$ cat src/rtl/instr_asm_pkg.sv
// Shared types for the instruction assembler: FSM state, prefix opcode and
// the FIFO entry carried from the assembler into the output queue.
package instr_asm_pkg;

  typedef enum logic [0:0] {
    S_IDLE   = 1'b0,
    S_PREFIX = 1'b1
  } asm_state_e;

  localparam logic [5:0] PREFIX_OPCODE = 6'b100000;

  typedef struct packed {
    logic [63:0] instr;
    logic [63:0] addr;
    logic        prefixed;
    logic        align_err;
  } fifo_entry_t;

  function automatic logic is_prefix(input logic [31:0] word);
    return word[5:0] == PREFIX_OPCODE;
  endfunction

endpackage

$ cat src/rtl/instr_fifo_if.sv
// Push/pop bus between the assembler FSM (master) and the output queue (slave).
// Handshake: push/pop are single-cycle strobes the master raises only when legal
// (push when count < DEPTH, pop when count != 0); flush overrides both.
interface instr_fifo_if #(
  parameter int DEPTH = 2
);
  logic                             push;
  instr_asm_pkg::fifo_entry_t       push_data;
  logic                             pop;
  logic                             flush;
  instr_asm_pkg::fifo_entry_t       head;
  logic [$clog2(DEPTH):0]           count;

  modport master (output push, push_data, pop, flush, input head, count);
  modport slave  (input push, push_data, pop, flush, output head, count);
endinterface

$ cat src/rtl/instr_fifo.sv
// Synchronous output queue of assembled instructions; the head entry is read
// straight from registered storage so downstream sees no comb path from the input.
module instr_fifo
  import instr_asm_pkg::*;
#(
  parameter int DEPTH = 2
) (
  input  logic        i_clk,
  input  logic        i_rst,
  instr_fifo_if.slave bus
);

  localparam int AW = $clog2(DEPTH);
  localparam int CW = AW + 1;

  logic [AW-1:0] wr_ptr_q, wr_ptr_d;
  logic [AW-1:0] rd_ptr_q, rd_ptr_d;
  logic [CW-1:0] count_q, count_d;
  fifo_entry_t   mem_q [DEPTH];
  fifo_entry_t   mem_d [DEPTH];

  always_comb begin
    wr_ptr_d = wr_ptr_q;
    rd_ptr_d = rd_ptr_q;
    count_d  = count_q;
    mem_d    = mem_q;
    if (bus.flush) begin
      wr_ptr_d = '0;
      rd_ptr_d = '0;
      count_d  = '0;
    end else begin
      if (bus.push) begin
        mem_d[wr_ptr_q] = bus.push_data;
        wr_ptr_d        = wr_ptr_q + 1'b1;
      end
      if (bus.pop) begin
        rd_ptr_d = rd_ptr_q + 1'b1;
      end
      case ({bus.push, bus.pop})
        2'b10:   count_d = count_q + 1'b1;
        2'b01:   count_d = count_q - 1'b1;
        default: count_d = count_q;
      endcase
    end
  end

  always_ff @(posedge i_clk or negedge i_rst) begin
    if (!i_rst) begin
      wr_ptr_q <= '0;
      rd_ptr_q <= '0;
      count_q  <= '0;
      for (int i = 0; i < DEPTH; i++) begin
        mem_q[i] <= '0;
      end
    end else begin
      wr_ptr_q <= wr_ptr_d;
      rd_ptr_q <= rd_ptr_d;
      count_q  <= count_d;
      mem_q    <= mem_d;
    end
  end

  assign bus.head  = mem_q[rd_ptr_q];
  assign bus.count = count_q;

endmodule

$ cat src/rtl/instr_assembler.sv
// Joins prefix/suffix fetch words into 64-bit instructions and queues them for
// the Identify stage; a prefix in the last word of a 64-byte block is flagged.
module instr_assembler
  import instr_asm_pkg::*;
#(
  parameter int DEPTH = 2
) (
  input  logic        i_clk,
  input  logic        i_rst,
  input  logic        i_flush,
  input  logic        i_word_valid,
  output logic        o_word_ready,
  input  logic [31:0] i_word,
  input  logic [63:0] i_word_addr,
  output logic        o_instr_valid,
  input  logic        i_instr_ready,
  output logic [63:0] o_instr,
  output logic [63:0] o_instr_addr,
  output logic        o_prefixed,
  output logic        o_align_err
);

  localparam int CW = $clog2(DEPTH) + 1;

  instr_fifo_if #(.DEPTH(DEPTH)) fifo_bus ();

  asm_state_e  state_q, state_d;
  logic [31:0] prefix_q, prefix_d;
  logic [63:0] paddr_q, paddr_d;
  logic        word_acc;
  logic        last_slot;

  assign o_word_ready  = (fifo_bus.count < CW'(DEPTH)) && !i_flush;
  assign word_acc      = i_word_valid && o_word_ready;
  assign last_slot     = i_word_addr[5:2] == 4'hF;
  assign o_instr_valid = fifo_bus.count != '0;

  always_ff @(posedge i_clk or negedge i_rst) begin
    if (!i_rst) begin
      state_q  <= S_IDLE;
      prefix_q <= '0;
      paddr_q  <= '0;
    end else begin
      state_q  <= state_d;
      prefix_q <= prefix_d;
      paddr_q  <= paddr_d;
    end
  end

  always_comb begin
    state_d  = state_q;
    prefix_d = prefix_q;
    paddr_d  = paddr_q;
    if (i_flush) begin
      state_d  = S_IDLE;
      prefix_d = '0;
      paddr_d  = '0;
    end else if (word_acc) begin
      if (state_q == S_PREFIX) begin
        state_d = S_IDLE;
      end else if (is_prefix(i_word) && !last_slot) begin
        state_d  = S_PREFIX;
        prefix_d = i_word;
        paddr_d  = i_word_addr;
      end
    end
  end

  // The suffix word is taken as-is: its opcode is never checked for a prefix.
  always_comb begin
    fifo_bus.push      = 1'b0;
    fifo_bus.push_data = '0;
    if (word_acc) begin
      if (state_q == S_PREFIX) begin
        fifo_bus.push                = 1'b1;
        fifo_bus.push_data.instr     = {i_word, prefix_q};
        fifo_bus.push_data.addr      = paddr_q;
        fifo_bus.push_data.prefixed  = 1'b1;
      end else if (!is_prefix(i_word)) begin
        fifo_bus.push                = 1'b1;
        fifo_bus.push_data.instr     = {32'b0, i_word};
        fifo_bus.push_data.addr      = i_word_addr;
      end else if (last_slot) begin
        fifo_bus.push                = 1'b1;
        fifo_bus.push_data.instr     = {32'b0, i_word};
        fifo_bus.push_data.addr      = i_word_addr;
        fifo_bus.push_data.prefixed  = 1'b1;
        fifo_bus.push_data.align_err = 1'b1;
      end
    end
  end

  assign fifo_bus.pop   = o_instr_valid && i_instr_ready;
  assign fifo_bus.flush = i_flush;

  instr_fifo #(.DEPTH(DEPTH)) u_fifo (
    .i_clk (i_clk),
    .i_rst (i_rst),
    .bus   (fifo_bus.slave)
  );

  // Gate by valid so a flushed queue never shows stale head contents.
  assign o_instr      = o_instr_valid ? fifo_bus.head.instr     : '0;
  assign o_instr_addr = o_instr_valid ? fifo_bus.head.addr      : '0;
  assign o_prefixed   = o_instr_valid ? fifo_bus.head.prefixed  : 1'b0;
  assign o_align_err  = o_instr_valid ? fifo_bus.head.align_err : 1'b0;

endmodule

$ cat config.mk
export PLATFORM = ihp-sg13g2
export DESIGN_NAME = instr_assembler
export DESIGN_NICKNAME = d
export VERILOG_FILES = /design/src/rtl/instr_asm_pkg.sv /design/src/rtl/instr_fifo_if.sv /design/src/rtl/instr_fifo.sv /design/src/rtl/instr_assembler.sv
export SDC_FILE = /design/constraint.sdc
export NUM_CORES = 1
export LEC_CHECK = 0
export BUFFER_PORTS_ARGS = -buffer_cell sg13g2_buf_4
export CORE_MARGIN = 24
export CORE_UTILIZATION = 45
export DETAILED_ROUTE_END_ITERATION = 10
export HOLD_SLACK_MARGIN = 0.02
export PLACE_DENSITY = 0.66
export SLEW_MARGIN = 20
export SYNTH_ARGS = -nofsm -noshare
export SYNTH_HDL_FRONTEND = slang
export SYNTH_SLANG_ARGS = --single-unit
$ cat constraint.sdc
create_clock -name i_clk -period 2 [get_ports i_clk]
set_clock_uncertainty 0.15 [all_clocks]
set_input_delay 0.4 -clock i_clk [delete_from_list [all_inputs] [get_ports i_clk]]
set_output_delay 0.4 -clock i_clk [all_outputs]
set_load 0.05 [all_outputs]
==> flow_summary.toml, run 1 <==
[synth]
netlist_area_um2 = 33890
synth_nets = 1947
ys_seq_area_share_pct = 52.19
ys_types = 29
syn_avg_cell_area_um2 = 18.36
yosys-top-cells-area = "dfrbpq_1 (52%), mux2_1 (15%), o21ai_1 (6.7%)"
synth_compound_area_share_pct = 10.64
ys_ff_latch = 361
synth_ff_type = "dfrbpq_1"
synth_cells = 1846
yosysWarnings = 1
synth_mux_area_share_pct = 14.62
synth_comb_area_leader = "simple AND/OR/NAND/NOR gates"
yosys.area_share.simple_pct = 16.13
synth_xor_area_share_pct = 0.04283
synth_top_area_share_pct = 52.19
yosysTopAreaCell = "dfrbpq_1"

[sta]
setup_viol = 0
tightest_slew_ns = 0.3307
slew_violations = 0
fin_tns_setup_ns = 0
min_period_ns = 1.913
max_freq_mhz = 522.7
drv_fanout = 0
rsz0062_at_grt = "yes"
finalCritPeriodShare_pct = 95.66
final-hold-violation-count = 0
slew-limit-headroom_pct = 86.81

[clock_tree]
cts_made_buffers = 55
cts_tree = "done"
clk_pin_slew_ns = 0.03
clockBufferDepth = 3
htreeDepth = 3
clockRootBuffer = "buf_8"
clk_latency_ns = 0.34
numClockSinks = 361

[global_routing]
antenna_found_initial = 0
gr-usage-all-layers_pct = 9.550
grt_pass1_vias = 15960
grt_max_degree = 9
grt_overflow = 0
grt_first_pass_wirelength_um = 116600

[placed_design]
port_buffers = 232
hpwlAfterDp_um = 61040
gp_congestion = 0.5066
placed_cells = 2253

[die]
pin_count = 233
dieHeight_um = 322.4
die_w_um = 322.4
die_area_um2 = 104000
core_um2 = 73560
num_rows = 71
tap_cells = 0
start_util_pct = 46.07

[hold_path]
min_path_type = "input port to flop"
min_from = "i_word_addr[24]"

[route]
dr.pass1.iters = 5
wire_per_inst_um = 33.70
vias = 15290
vias_per_cell = 6.609
wl_um = 77950
route.detailed.drc = 0
drt_iter0_markers = 860
antenna_left = 0

[critical_path]
crit_chain = "buf_8, buf_8, buf_2, nand2b_1, a21oi_1, buf_4"
r2r-start = "u_fifo.bus.count[1]$_DFFE_PN0P_"
worstSetupEndpoint = "o_instr[60]"
regToRegEndpoint = "u_fifo.mem_q[158]$_DFFE_PN0P_"
crit_path_start_kind = "flop"
crit_path_frequent_cell = "buf_8"
cp_slowest_cell = "dfrbpq_2"
cpPeakStageDelay_ns = 0.25
worstPathMaxFanout = 8
critical_path_arrival_ns = 1.36
crit_required_ns = 1.45
path_class = "flop to primary output"
reg2reg_slack_ns = 0.32
end_kind = "primary output"
crit_path_start = "u_fifo.rd_ptr_q$_DFFE_PN0P_"
r2r_cells = 9

[cells_and_area]
fin_nets = 2412
areaGrowthSynthToFinish_pct = 21.97
antenna_cells = 0
drive_gt1_share_pct = 19.63
fin_cells = 2313

[power]
pwr_density_cell_nw_per_um2 = 442.2
vdd.ir_drop.worst_mv = 7.848
leakagePower_nw = 2332
totalPowerFinal_mw = 18.28

[run_status]
status = "finished clean"

[flow_run]
cap_violations = 0
synthesized netlist by cell type, types with 41 or more instances:
| master | instances |
|---|---|
| nand3_1 | 93 |
| buf_2 | 41 |
| o21ai_1 | 251 |
| nand4_1 | 91 |
| nor2b_1 | 90 |
| nand2b_1 | 135 |
| buf_1 | 89 |
| dfrbpq_1 | 361 |
| a21oi_1 | 139 |
| nand2_1 | 174 |
| mux2_1 | 273 |
| buf_4 | 43 |
state kept, by name (all words and copies together) (netlist names):
| signal | cells |
|---|---|
| state_q | 1 |
| u_fifo.rd_ptr_q | 1 |
| u_fifo.mem_q | 260 |
| prefix_q | 32 |
| paddr_q | 64 |
| u_fifo.wr_ptr_q | 1 |
| u_fifo.bus.count | 2 |
stage by stage:
stage	utilization (%)	hold slack [ns]	worst slack [ns]	instance area, um2
after floorplan	-	0.1045	0.3321	33890
final	56.19	0.1121	0.08682	41330
after detailed placement	52.25	0.1165	0.003840	38430
after global routing	56.19	0.04669	-0.02842	41330
after global placement	52.24	0.1139	0.05258	38420
after CTS	55.71	0.06954	0.005433	40980
worst max-delay path, delay by kind of cell, from the launching register on:
kind,cells,cell delay [ns]
flops,1,0.25
simple gates,1,0.10
compound gates,1,0.17
buf+inv,4,0.50
how the worst min path moves through the flow:
stage / endpoint / slack (ns) / cells after the start
finish: paddr_q[24]$_DFFE_PN0P_ / 0.11 / 2
global route: paddr_q[47]$_DFFE_PN0P_ / 0.05 / 2
CTS: paddr_q[24]$_DFFE_PN0P_ / 0.07 / 2
detailed placement: prefix_q[0]$_DFFE_PN0P_ / 0.12 / 1
global placement: prefix_q[4]$_DFFE_PN0P_ / 0.11 / 1
floorplan: prefix_q[0]$_DFFE_PN0P_ / 0.10 / 1
power by group:
part,switching (mW),internal [mW],total (mW)
sequential,0.173,10.4,10.6
clock,2.13,3.87,6.01
combinational,0.878,0.788,1.67
total,3.18,15.1,18.3
logic make-up (layout without fill, tap and decap cells):
| logic type | count (synthesis) | after routing |
|---|---|---|
| flops | 361 | 361 |
| xor+xnor | 1 | 1 |
| simple gates | 613 | 613 |
| buf+inv | 202 | 669 |
| compound gates | 396 | 396 |
| mux | 273 | 273 |
layout make-up:
| type | count | area, um2 |
|---|---|---|
| sequential | 361 | 17690 |
| fill | 3801 | 32230 |
| clock inverter | 1 | 5.443 |
| clock buffer | 58 | 2435 |
| inverter | 9 | 50.80 |
| multi-input combinational | 1283 | 14200 |
| timing repair buffer | 601 | 6955 |
layer usage:
| layer | wire [um] | share of wire (%) | vias up | track usage (%) |
|---|---|---|---|---|
| Metal2 | 40940 | 53 | 7261 | 23.54 |
| Metal5 | 16 | 0.021 | - | 0 |
| Metal4 | 2242 | 2.9 | 2 | 0.03678 |
| Metal1 | - | - | 7666 | - |
| Metal3 | 34750 | 45 | 358 | 15.42 |
placed cells by master (no fill, tap or decap):
| cell | synthesis | routed |
|---|---|---|
| dfrbpq_1 | 361 | 360 |
| mux2_1 | 273 | 273 |
| o21ai_1 | 251 | 251 |
| buf_1 | 89 | 243 |
| buf_4 | 43 | 229 |
| nand2_1 | 174 | 174 |
| nand2b_1 | 135 | 135 |
| a21oi_1 | 139 | 110 |
| nand3_1 | 93 | 93 |
| nand4_1 | 91 | 91 |
| nor2b_1 | 90 | 90 |
| buf_2 | 41 | 84 |
| buf_8 | 20 | 52 |
| buf_16 | 0 | 51 |
| a21oi_2 | 0 | 29 |
| inv_1 | 8 | 9 |
| and2_1 | 8 | 8 |
| nor2_1 | 8 | 7 |
| a22oi_1 | 5 | 5 |
| nor2_2 | 2 | 3 |
| nand3b_1 | 3 | 3 |
| nor3_2 | 2 | 2 |
| nor4_2 | 2 | 2 |
| or2_1 | 1 | 1 |
| inv_2 | 1 | 1 |
| and4_1 | 1 | 1 |
| or4_1 | 1 | 1 |
| nor3_1 | 1 | 1 |
| a21o_1 | 1 | 1 |
| and3_1 | 1 | 1 |
| xnor2_1 | 1 | 1 |
| dfrbpq_2 | 0 | 1 |
timing repair:
| item | 4_1_cts | 5_1_grt |
|---|---|---|
| hold buffers | 0 | 0 |
| resized for setup | 27 | 62 |
| setup endpoints to repair | 95 | 104 |
| pin swaps | 0 | 2 |
| setup buffers | 0 | 1 |
No activity file was read; power rests on OpenSTA's default activity.
==> run 2: changes to the inputs <==
--- a/config.mk
+++ b/config.mk
@@ -11,6 +11,7 @@
 export DETAILED_ROUTE_END_ITERATION = 10
 export HOLD_SLACK_MARGIN = 0.02
 export PLACE_DENSITY = 0.66
+export SETUP_SLACK_MARGIN = 0.1
 export SLEW_MARGIN = 20
 export SYNTH_ARGS = -nofsm -noshare
 export SYNTH_HDL_FRONTEND = slang
==> flow_summary.toml, run 2 (synthesis gave the netlist of run 1 again) <==
[run_status]
status = "finished clean"

[power]
pwr_density_cell_nw_per_um2 = 432.9
leakagePower_nw = 2294
vdd.ir_drop.worst_mv = 7.544
totalPowerFinal_mw = 18.46

[die]
tap_cells = 0
die_area_um2 = 104000
start_util_pct = 46.07
core_um2 = 73560
die_w_um = 322.4
num_rows = 71
dieHeight_um = 322.4
pin_count = 233

[critical_path]
cp_slowest_cell = "dfrbpq_2"
end_kind = "primary output"
cpPeakStageDelay_ns = 0.27
critical_path_arrival_ns = 1.30
worstPathMaxFanout = 8
crit_chain = "buf_4, buf_2, buf_2, nand2_1, a21oi_1, buf_4"
crit_required_ns = 1.45
crit_path_start_kind = "flop"
path_class = "flop to primary output"

[flow_run]
cap_violations = 0

[global_routing]
grt_max_degree = 9
antenna_found_initial = 0
grt_first_pass_wirelength_um = 117200
gr-usage-all-layers_pct = 9.591
grt_pass1_vias = 16030
grt_overflow = 0

[cells_and_area]
reg_top3 = "u_fifo.mem_q: 260 flops, paddr_q: 64 flops, prefix_q: 32 flops"
largest_register_ffs = 260
layout_common_cells = "dfrbpq_1 (359), mux2_1 (273), o21ai_1 (251)"
regMostFlops = "u_fifo.mem_q"
final_area_um2 = 42650
drive_gt1_share_pct = 23.04
fillers = 3692
fin_nets = 2417
multi_input_area_um2 = 14510
areaGrowthSynthToFinish_pct = 25.84
final_common_cell = "dfrbpq_1"
seq_area_um2 = 17690
antenna_cells = 0

[placed_design]
port_buffers = 232
placed_area_um2 = 38430
hpwlAfterDp_um = 61040
gp_congestion = 0.5066
dp_slack_ns = 0.003840

[clock_tree]
clockBufferDepth = 3
cts_made_buffers = 55
hold_buffers = 0
clk_latency_ns = 0.34
numClockSinks = 361
clockRootBuffer = "buf_8"
cts_tree = "done"
htreeDepth = 3
clk_pin_slew_ns = 0.03

[sta]
fin_tns_setup_ns = 0
setup_viol = 0
max_freq_mhz = 540.5
finalCritPeriodShare_pct = 92.51
min_period_ns = 1.850
tightest_slew_ns = 0.3392
final-hold-violation-count = 0
rsz0062_at_grt = "yes"
whs_ns = 0.1126
slew_violations = 0
fin_ws_ns = 0.1497
slew-limit-headroom_pct = 86.47
drv_fanout = 0

[route]
metal4_length_um = 2457
wire_per_inst_um = 33.86
metal3_length_um = 34710
route.detailed.drc = 0
wl_metal2_um = 41260
vias = 15330
top_layer = "Metal5"
vias_per_cell = 6.613
wl_um = 78480
dr.pass1.iters = 5
antenna_left = 0
drt_iter0_markers = 851

[hold_path]
min_path_type = "input port to flop"
[run 2: routing by layer]
layer	up-vias	track usage, %
Metal1	7671	-
Metal2	7267	23.67
Metal3	387	15.46
Metal4	3	0.03678
Metal5	-	0
[run 2: worst paths after layout]
kind | startpoint | to | slack (ns) | depth (start not counted)
setup / recovery | u_fifo.rd_ptr_q$_DFFE_PN0P_ | o_instr[22] | 0.15 | 6
hold / removal | i_word_addr[25] | paddr_q[25]$_DFFE_PN0P_ | 0.11 | 2
setup reg to reg | u_fifo.bus.count[1]$_DFFE_PN0P_ | u_fifo.mem_q[158]$_DFFE_PN0P_ | 0.30 | 9
hold reg to reg | prefix_q[4]$_DFFE_PN0P_ | prefix_q[4]$_DFFE_PN0P_ | 0.12 | 1
max in group asynchronous | i_rst | prefix_q[28]$_DFFE_PN0P_ | 0.93 | 4
min in group asynchronous | i_rst | paddr_q[57]$_DFFE_PN0P_ | 0.17 | 1
[run 2: where the power goes]
part | switching (mW) | internal (mW)
Clock | 2.15 | 3.87
Combinational | 0.926 | 0.904
Sequential | 0.175 | 10.4
Total | 3.25 | 15.2
[run 2: metrics by stage]
stage | util [%] | std cells
2_1_floorplan | - | 1846
3_3_place_gp | 52.24 | 2252
3_5_place_dp | 52.25 | 2253
4_1_cts | 56.51 | 2315
5_1_grt | 57.98 | 2318
6_report | 57.98 | 2318
[run 2: what timing repair did]
action	in CTS	in global routing
setup buffers	3	3
pin swaps	1	17
setup endpoints to repair	129	116
endpoints found under the hold margin	0	0
cloned	0	0
resized for setup	118	155
[run 2: final cells by class]
| cell class | count | area share (%) |
|---|---|---|
| inverters | 9 | 0.1191 |
| repair buffers | 606 | 18.66 |
| clock buffers | 58 | 5.710 |
| flip-flops and latches | 361 | 41.48 |
| multi-input cells | 1283 | 34.02 |
| clock inverters | 1 | 0.01276 |
[run 2: worst max-delay path, delay by kind of cell (launching register included)]
family | cells | cell delay [ns]
buffers and inverters | 4 | 0.55
flip-flops | 1 | 0.27
AO/OA/AOI/OAI | 1 | 0.08
AND/OR/NAND/NOR | 1 | 0.06
==> run 3: changes to the inputs <==
--- a/config.mk
+++ b/config.mk
@@ -15,4 +15,5 @@
 export SLEW_MARGIN = 20
 export SYNTH_ARGS = -nofsm -noshare
 export SYNTH_HDL_FRONTEND = slang
+export SYNTH_HIERARCHICAL = 1
 export SYNTH_SLANG_ARGS = --single-unit
==> constraint.sdc (replaced) <==
create_clock -name i_clk -period 2.2 [get_ports i_clk]
set_clock_uncertainty 0.15 [all_clocks]
set_input_delay 0.44 -clock i_clk [delete_from_list [all_inputs] [get_ports i_clk]]
set_output_delay 0.44 -clock i_clk [all_outputs]
set_load 0.05 [all_outputs]
==> flow_summary.toml, run 3 <==
[sta]
rsz0062_at_grt = "no"
drv_fanout = 0
min_period_ns = 1.901
finalCritPeriodShare_pct = 86.43
slew-limit-headroom_pct = 87.81
final-hold-violation-count = 0
fin_ws_ns = 0.2986
setup_viol = 0
fin_tns_setup_ns = 0
tightest_slew_ns = 0.3057
slew_violations = 0
max_freq_mhz = 525.9

[power]
leakagePower_nw = 2381
totalPowerFinal_mw = 19.33
pwr_density_cell_nw_per_um2 = 487.9
vdd.ir_drop.worst_mv = 10.05

[die]
pin_count = 233
dieHeight_um = 319.0
start_util_pct = 45.47
core_um2 = 72660
die_area_um2 = 101700
die_w_um = 319.0
num_rows = 71
tap_cells = 0

[placed_design]
hpwlAfterDp_um = 50130
gp_congestion = 0.5332
dp_slack_ns = 0.1928
port_buffers = 232

[route]
vias = 11870
vias_per_cell = 5.988
antenna_left = 0
drt_iter0_markers = 443
dr.pass1.iters = 4
wl_um = 63900
wire_per_inst_um = 32.22
route.detailed.drc = 0

[synth]
ys_types = 27
yosysTopAreaCell = "dfrbpq_1"
synthTopCellsByCount = "mux2_1 (479), dfrbpq_1 (361), and2_1 (148)"
synth_nets = 1647
ys_ff_latch = 361
synth_top_area_share_pct = 53.53
netlist_area_um2 = 33040
synth_ff_type = "dfrbpq_1"
yosys-top-cells-area = "dfrbpq_1 (54%), mux2_1 (26%), and2_1 (4.1%)"
ys_seq_area_share_pct = 53.53
yosysWarnings = 4
syn_avg_cell_area_um2 = 21.37
synth.most_common_cell = "mux2_1"
synth_cells = 1546

[cells_and_area]
areaGrowthSynthToFinish_pct = 19.90
largest_register_ffs = 260
reg_top3 = "u_fifo/mem_q: 260 flops, paddr_q: 64 flops, prefix_q: 32 flops"
final_common_cell = "mux2_1"
layout_common_cells = "mux2_1 (479), dfrbpq_1 (360), buf_4 (239)"
antenna_cells = 0
regMostFlops = "u_fifo/mem_q"
drive_gt1_share_pct = 19.16
fin_nets = 2082

[clock_tree]
cts_made_buffers = 55
clk_pin_slew_ns = 0.03
hold_buffers = 0
clk_latency_ns = 0.32
cts_tree = "done"
numClockSinks = 361
htreeDepth = 3
clockBufferDepth = 3
clockRootBuffer = "buf_8"

[critical_path]
crit_required_ns = 1.61
r2r-start = "u_fifo/bus.count[1]$_DFFE_PN0P_"
cp_num_buf_inv = 4
critical_path_arrival_ns = 1.31
crit_path_start_kind = "flop"
end_kind = "primary output"
crit_chain = "buf_8, buf_8, buf_1, mux2_1, and2_1, buf_4"
path_class = "flop to primary output"
cp_top_family = "buffers and inverters"
worstPathMaxFanout = 8
crit_path_frequent_cell = "buf_8"
cp_slowest_cell = "mux2_1"
cpPeakStageDelay_ns = 0.23
crit_path_start = "u_fifo/rd_ptr_q$_DFFE_PN0P_"

[global_routing]
grt_overflow = 0
gr-usage-all-layers_pct = 8.113
grt_max_degree = 9
antenna_found_initial = 0
grt_pass1_vias = 13370
grt_first_pass_wirelength_um = 97270

[flow_run]
cap_violations = 0

[hold_path]
min_path_type = "flop to flop"
min_from = "prefix_q[2]$_DFFE_PN0P_"

[run_status]
status = "finished clean"
==> run 3: cell type report <==
class                      instances  area [um2]
timing repair buffer             486        5880
sequential                       361       17690
multi-input combinational        982       13090
inverter                          95       517.1
fill                            3757       33050
clock buffer                      58        2435
clock inverter                     1       5.443
==> run 3: routing by layer <==
| metal | wire [um] | part of all wire (%) | track usage, % |
|---|---|---|---|
| Metal5 | 0 | 0 | 0 |
| Metal3 | 30800 | 48 | 14.25 |
| Metal2 | 32550 | 51 | 18.57 |
| Metal4 | 539 | 0.84 | 0 |
==> run 3: metrics by stage <==
stage,cell area [um2],hold slack (ns),std cells,util (%)
2_1_floorplan,33040,0.1032,1546,-
3_3_place_gp,37110,0.1122,1919,51.08
3_5_place_dp,37110,0.1155,1919,51.08
4_1_cts,39560,0.1168,1978,54.44
5_1_grt,39610,0.1128,1983,54.52
6_report,39610,0.1221,1983,54.52
==> run 3: path summary, 6_finish.rpt <==
path / cells after the start / slack [ns] / endpoint
worst min register to register: 1 / 0.12 / prefix_q[2]$_DFFE_PN0P_
min in group asynchronous: 1 / 0.18 / u_fifo/mem_q[53]$_DFFE_PN0P_
max in group asynchronous: 4 / 1.04 / u_fifo/mem_q[232]$_DFFE_PN0P_
worst max-delay path: 6 / 0.30 / o_instr[36]
worst min-delay path: 1 / 0.12 / prefix_q[2]$_DFFE_PN0P_
worst max register to register: 10 / 0.56 / u_fifo/mem_q[207]$_DFFE_PN0P_
==> run 3: timing repair <==
item | 4_1_cts | 5_1_grt
cloned | 0 | 0
setup buffers | 0 | 5
setup endpoints to repair | 7 | 29
gates resized for setup | 1 | 1
==> run 3: where the power goes <==
group          internal [mW]  switching, mW
registers               9.95          0.255
logic                   1.92           1.80
clock network           3.52           1.89
total                   15.4           3.94
==> run 3: cells by family after synthesis <==
kind of cell    Yosys count  synth area share [%]
compound gates          103                 2.856
xor+xnor                  4                0.1757
mux                     479                 26.31
flops                   361                 53.53
buf+inv                 203                 6.865
simple gates            396                 10.26
==> run 3: worst reg2reg max path, stage by stage, from the launching register on <==
cell,delay [ns]
dfrbpq_1,0.19
or2_1,0.13
inv_1,0.07
nand2_1,0.07
a21oi_1,0.12
inv_1,0.06
nor3_2,0.14
buf_8,0.14
buf_8,0.09
buf_2,0.15
mux2_1,0.19
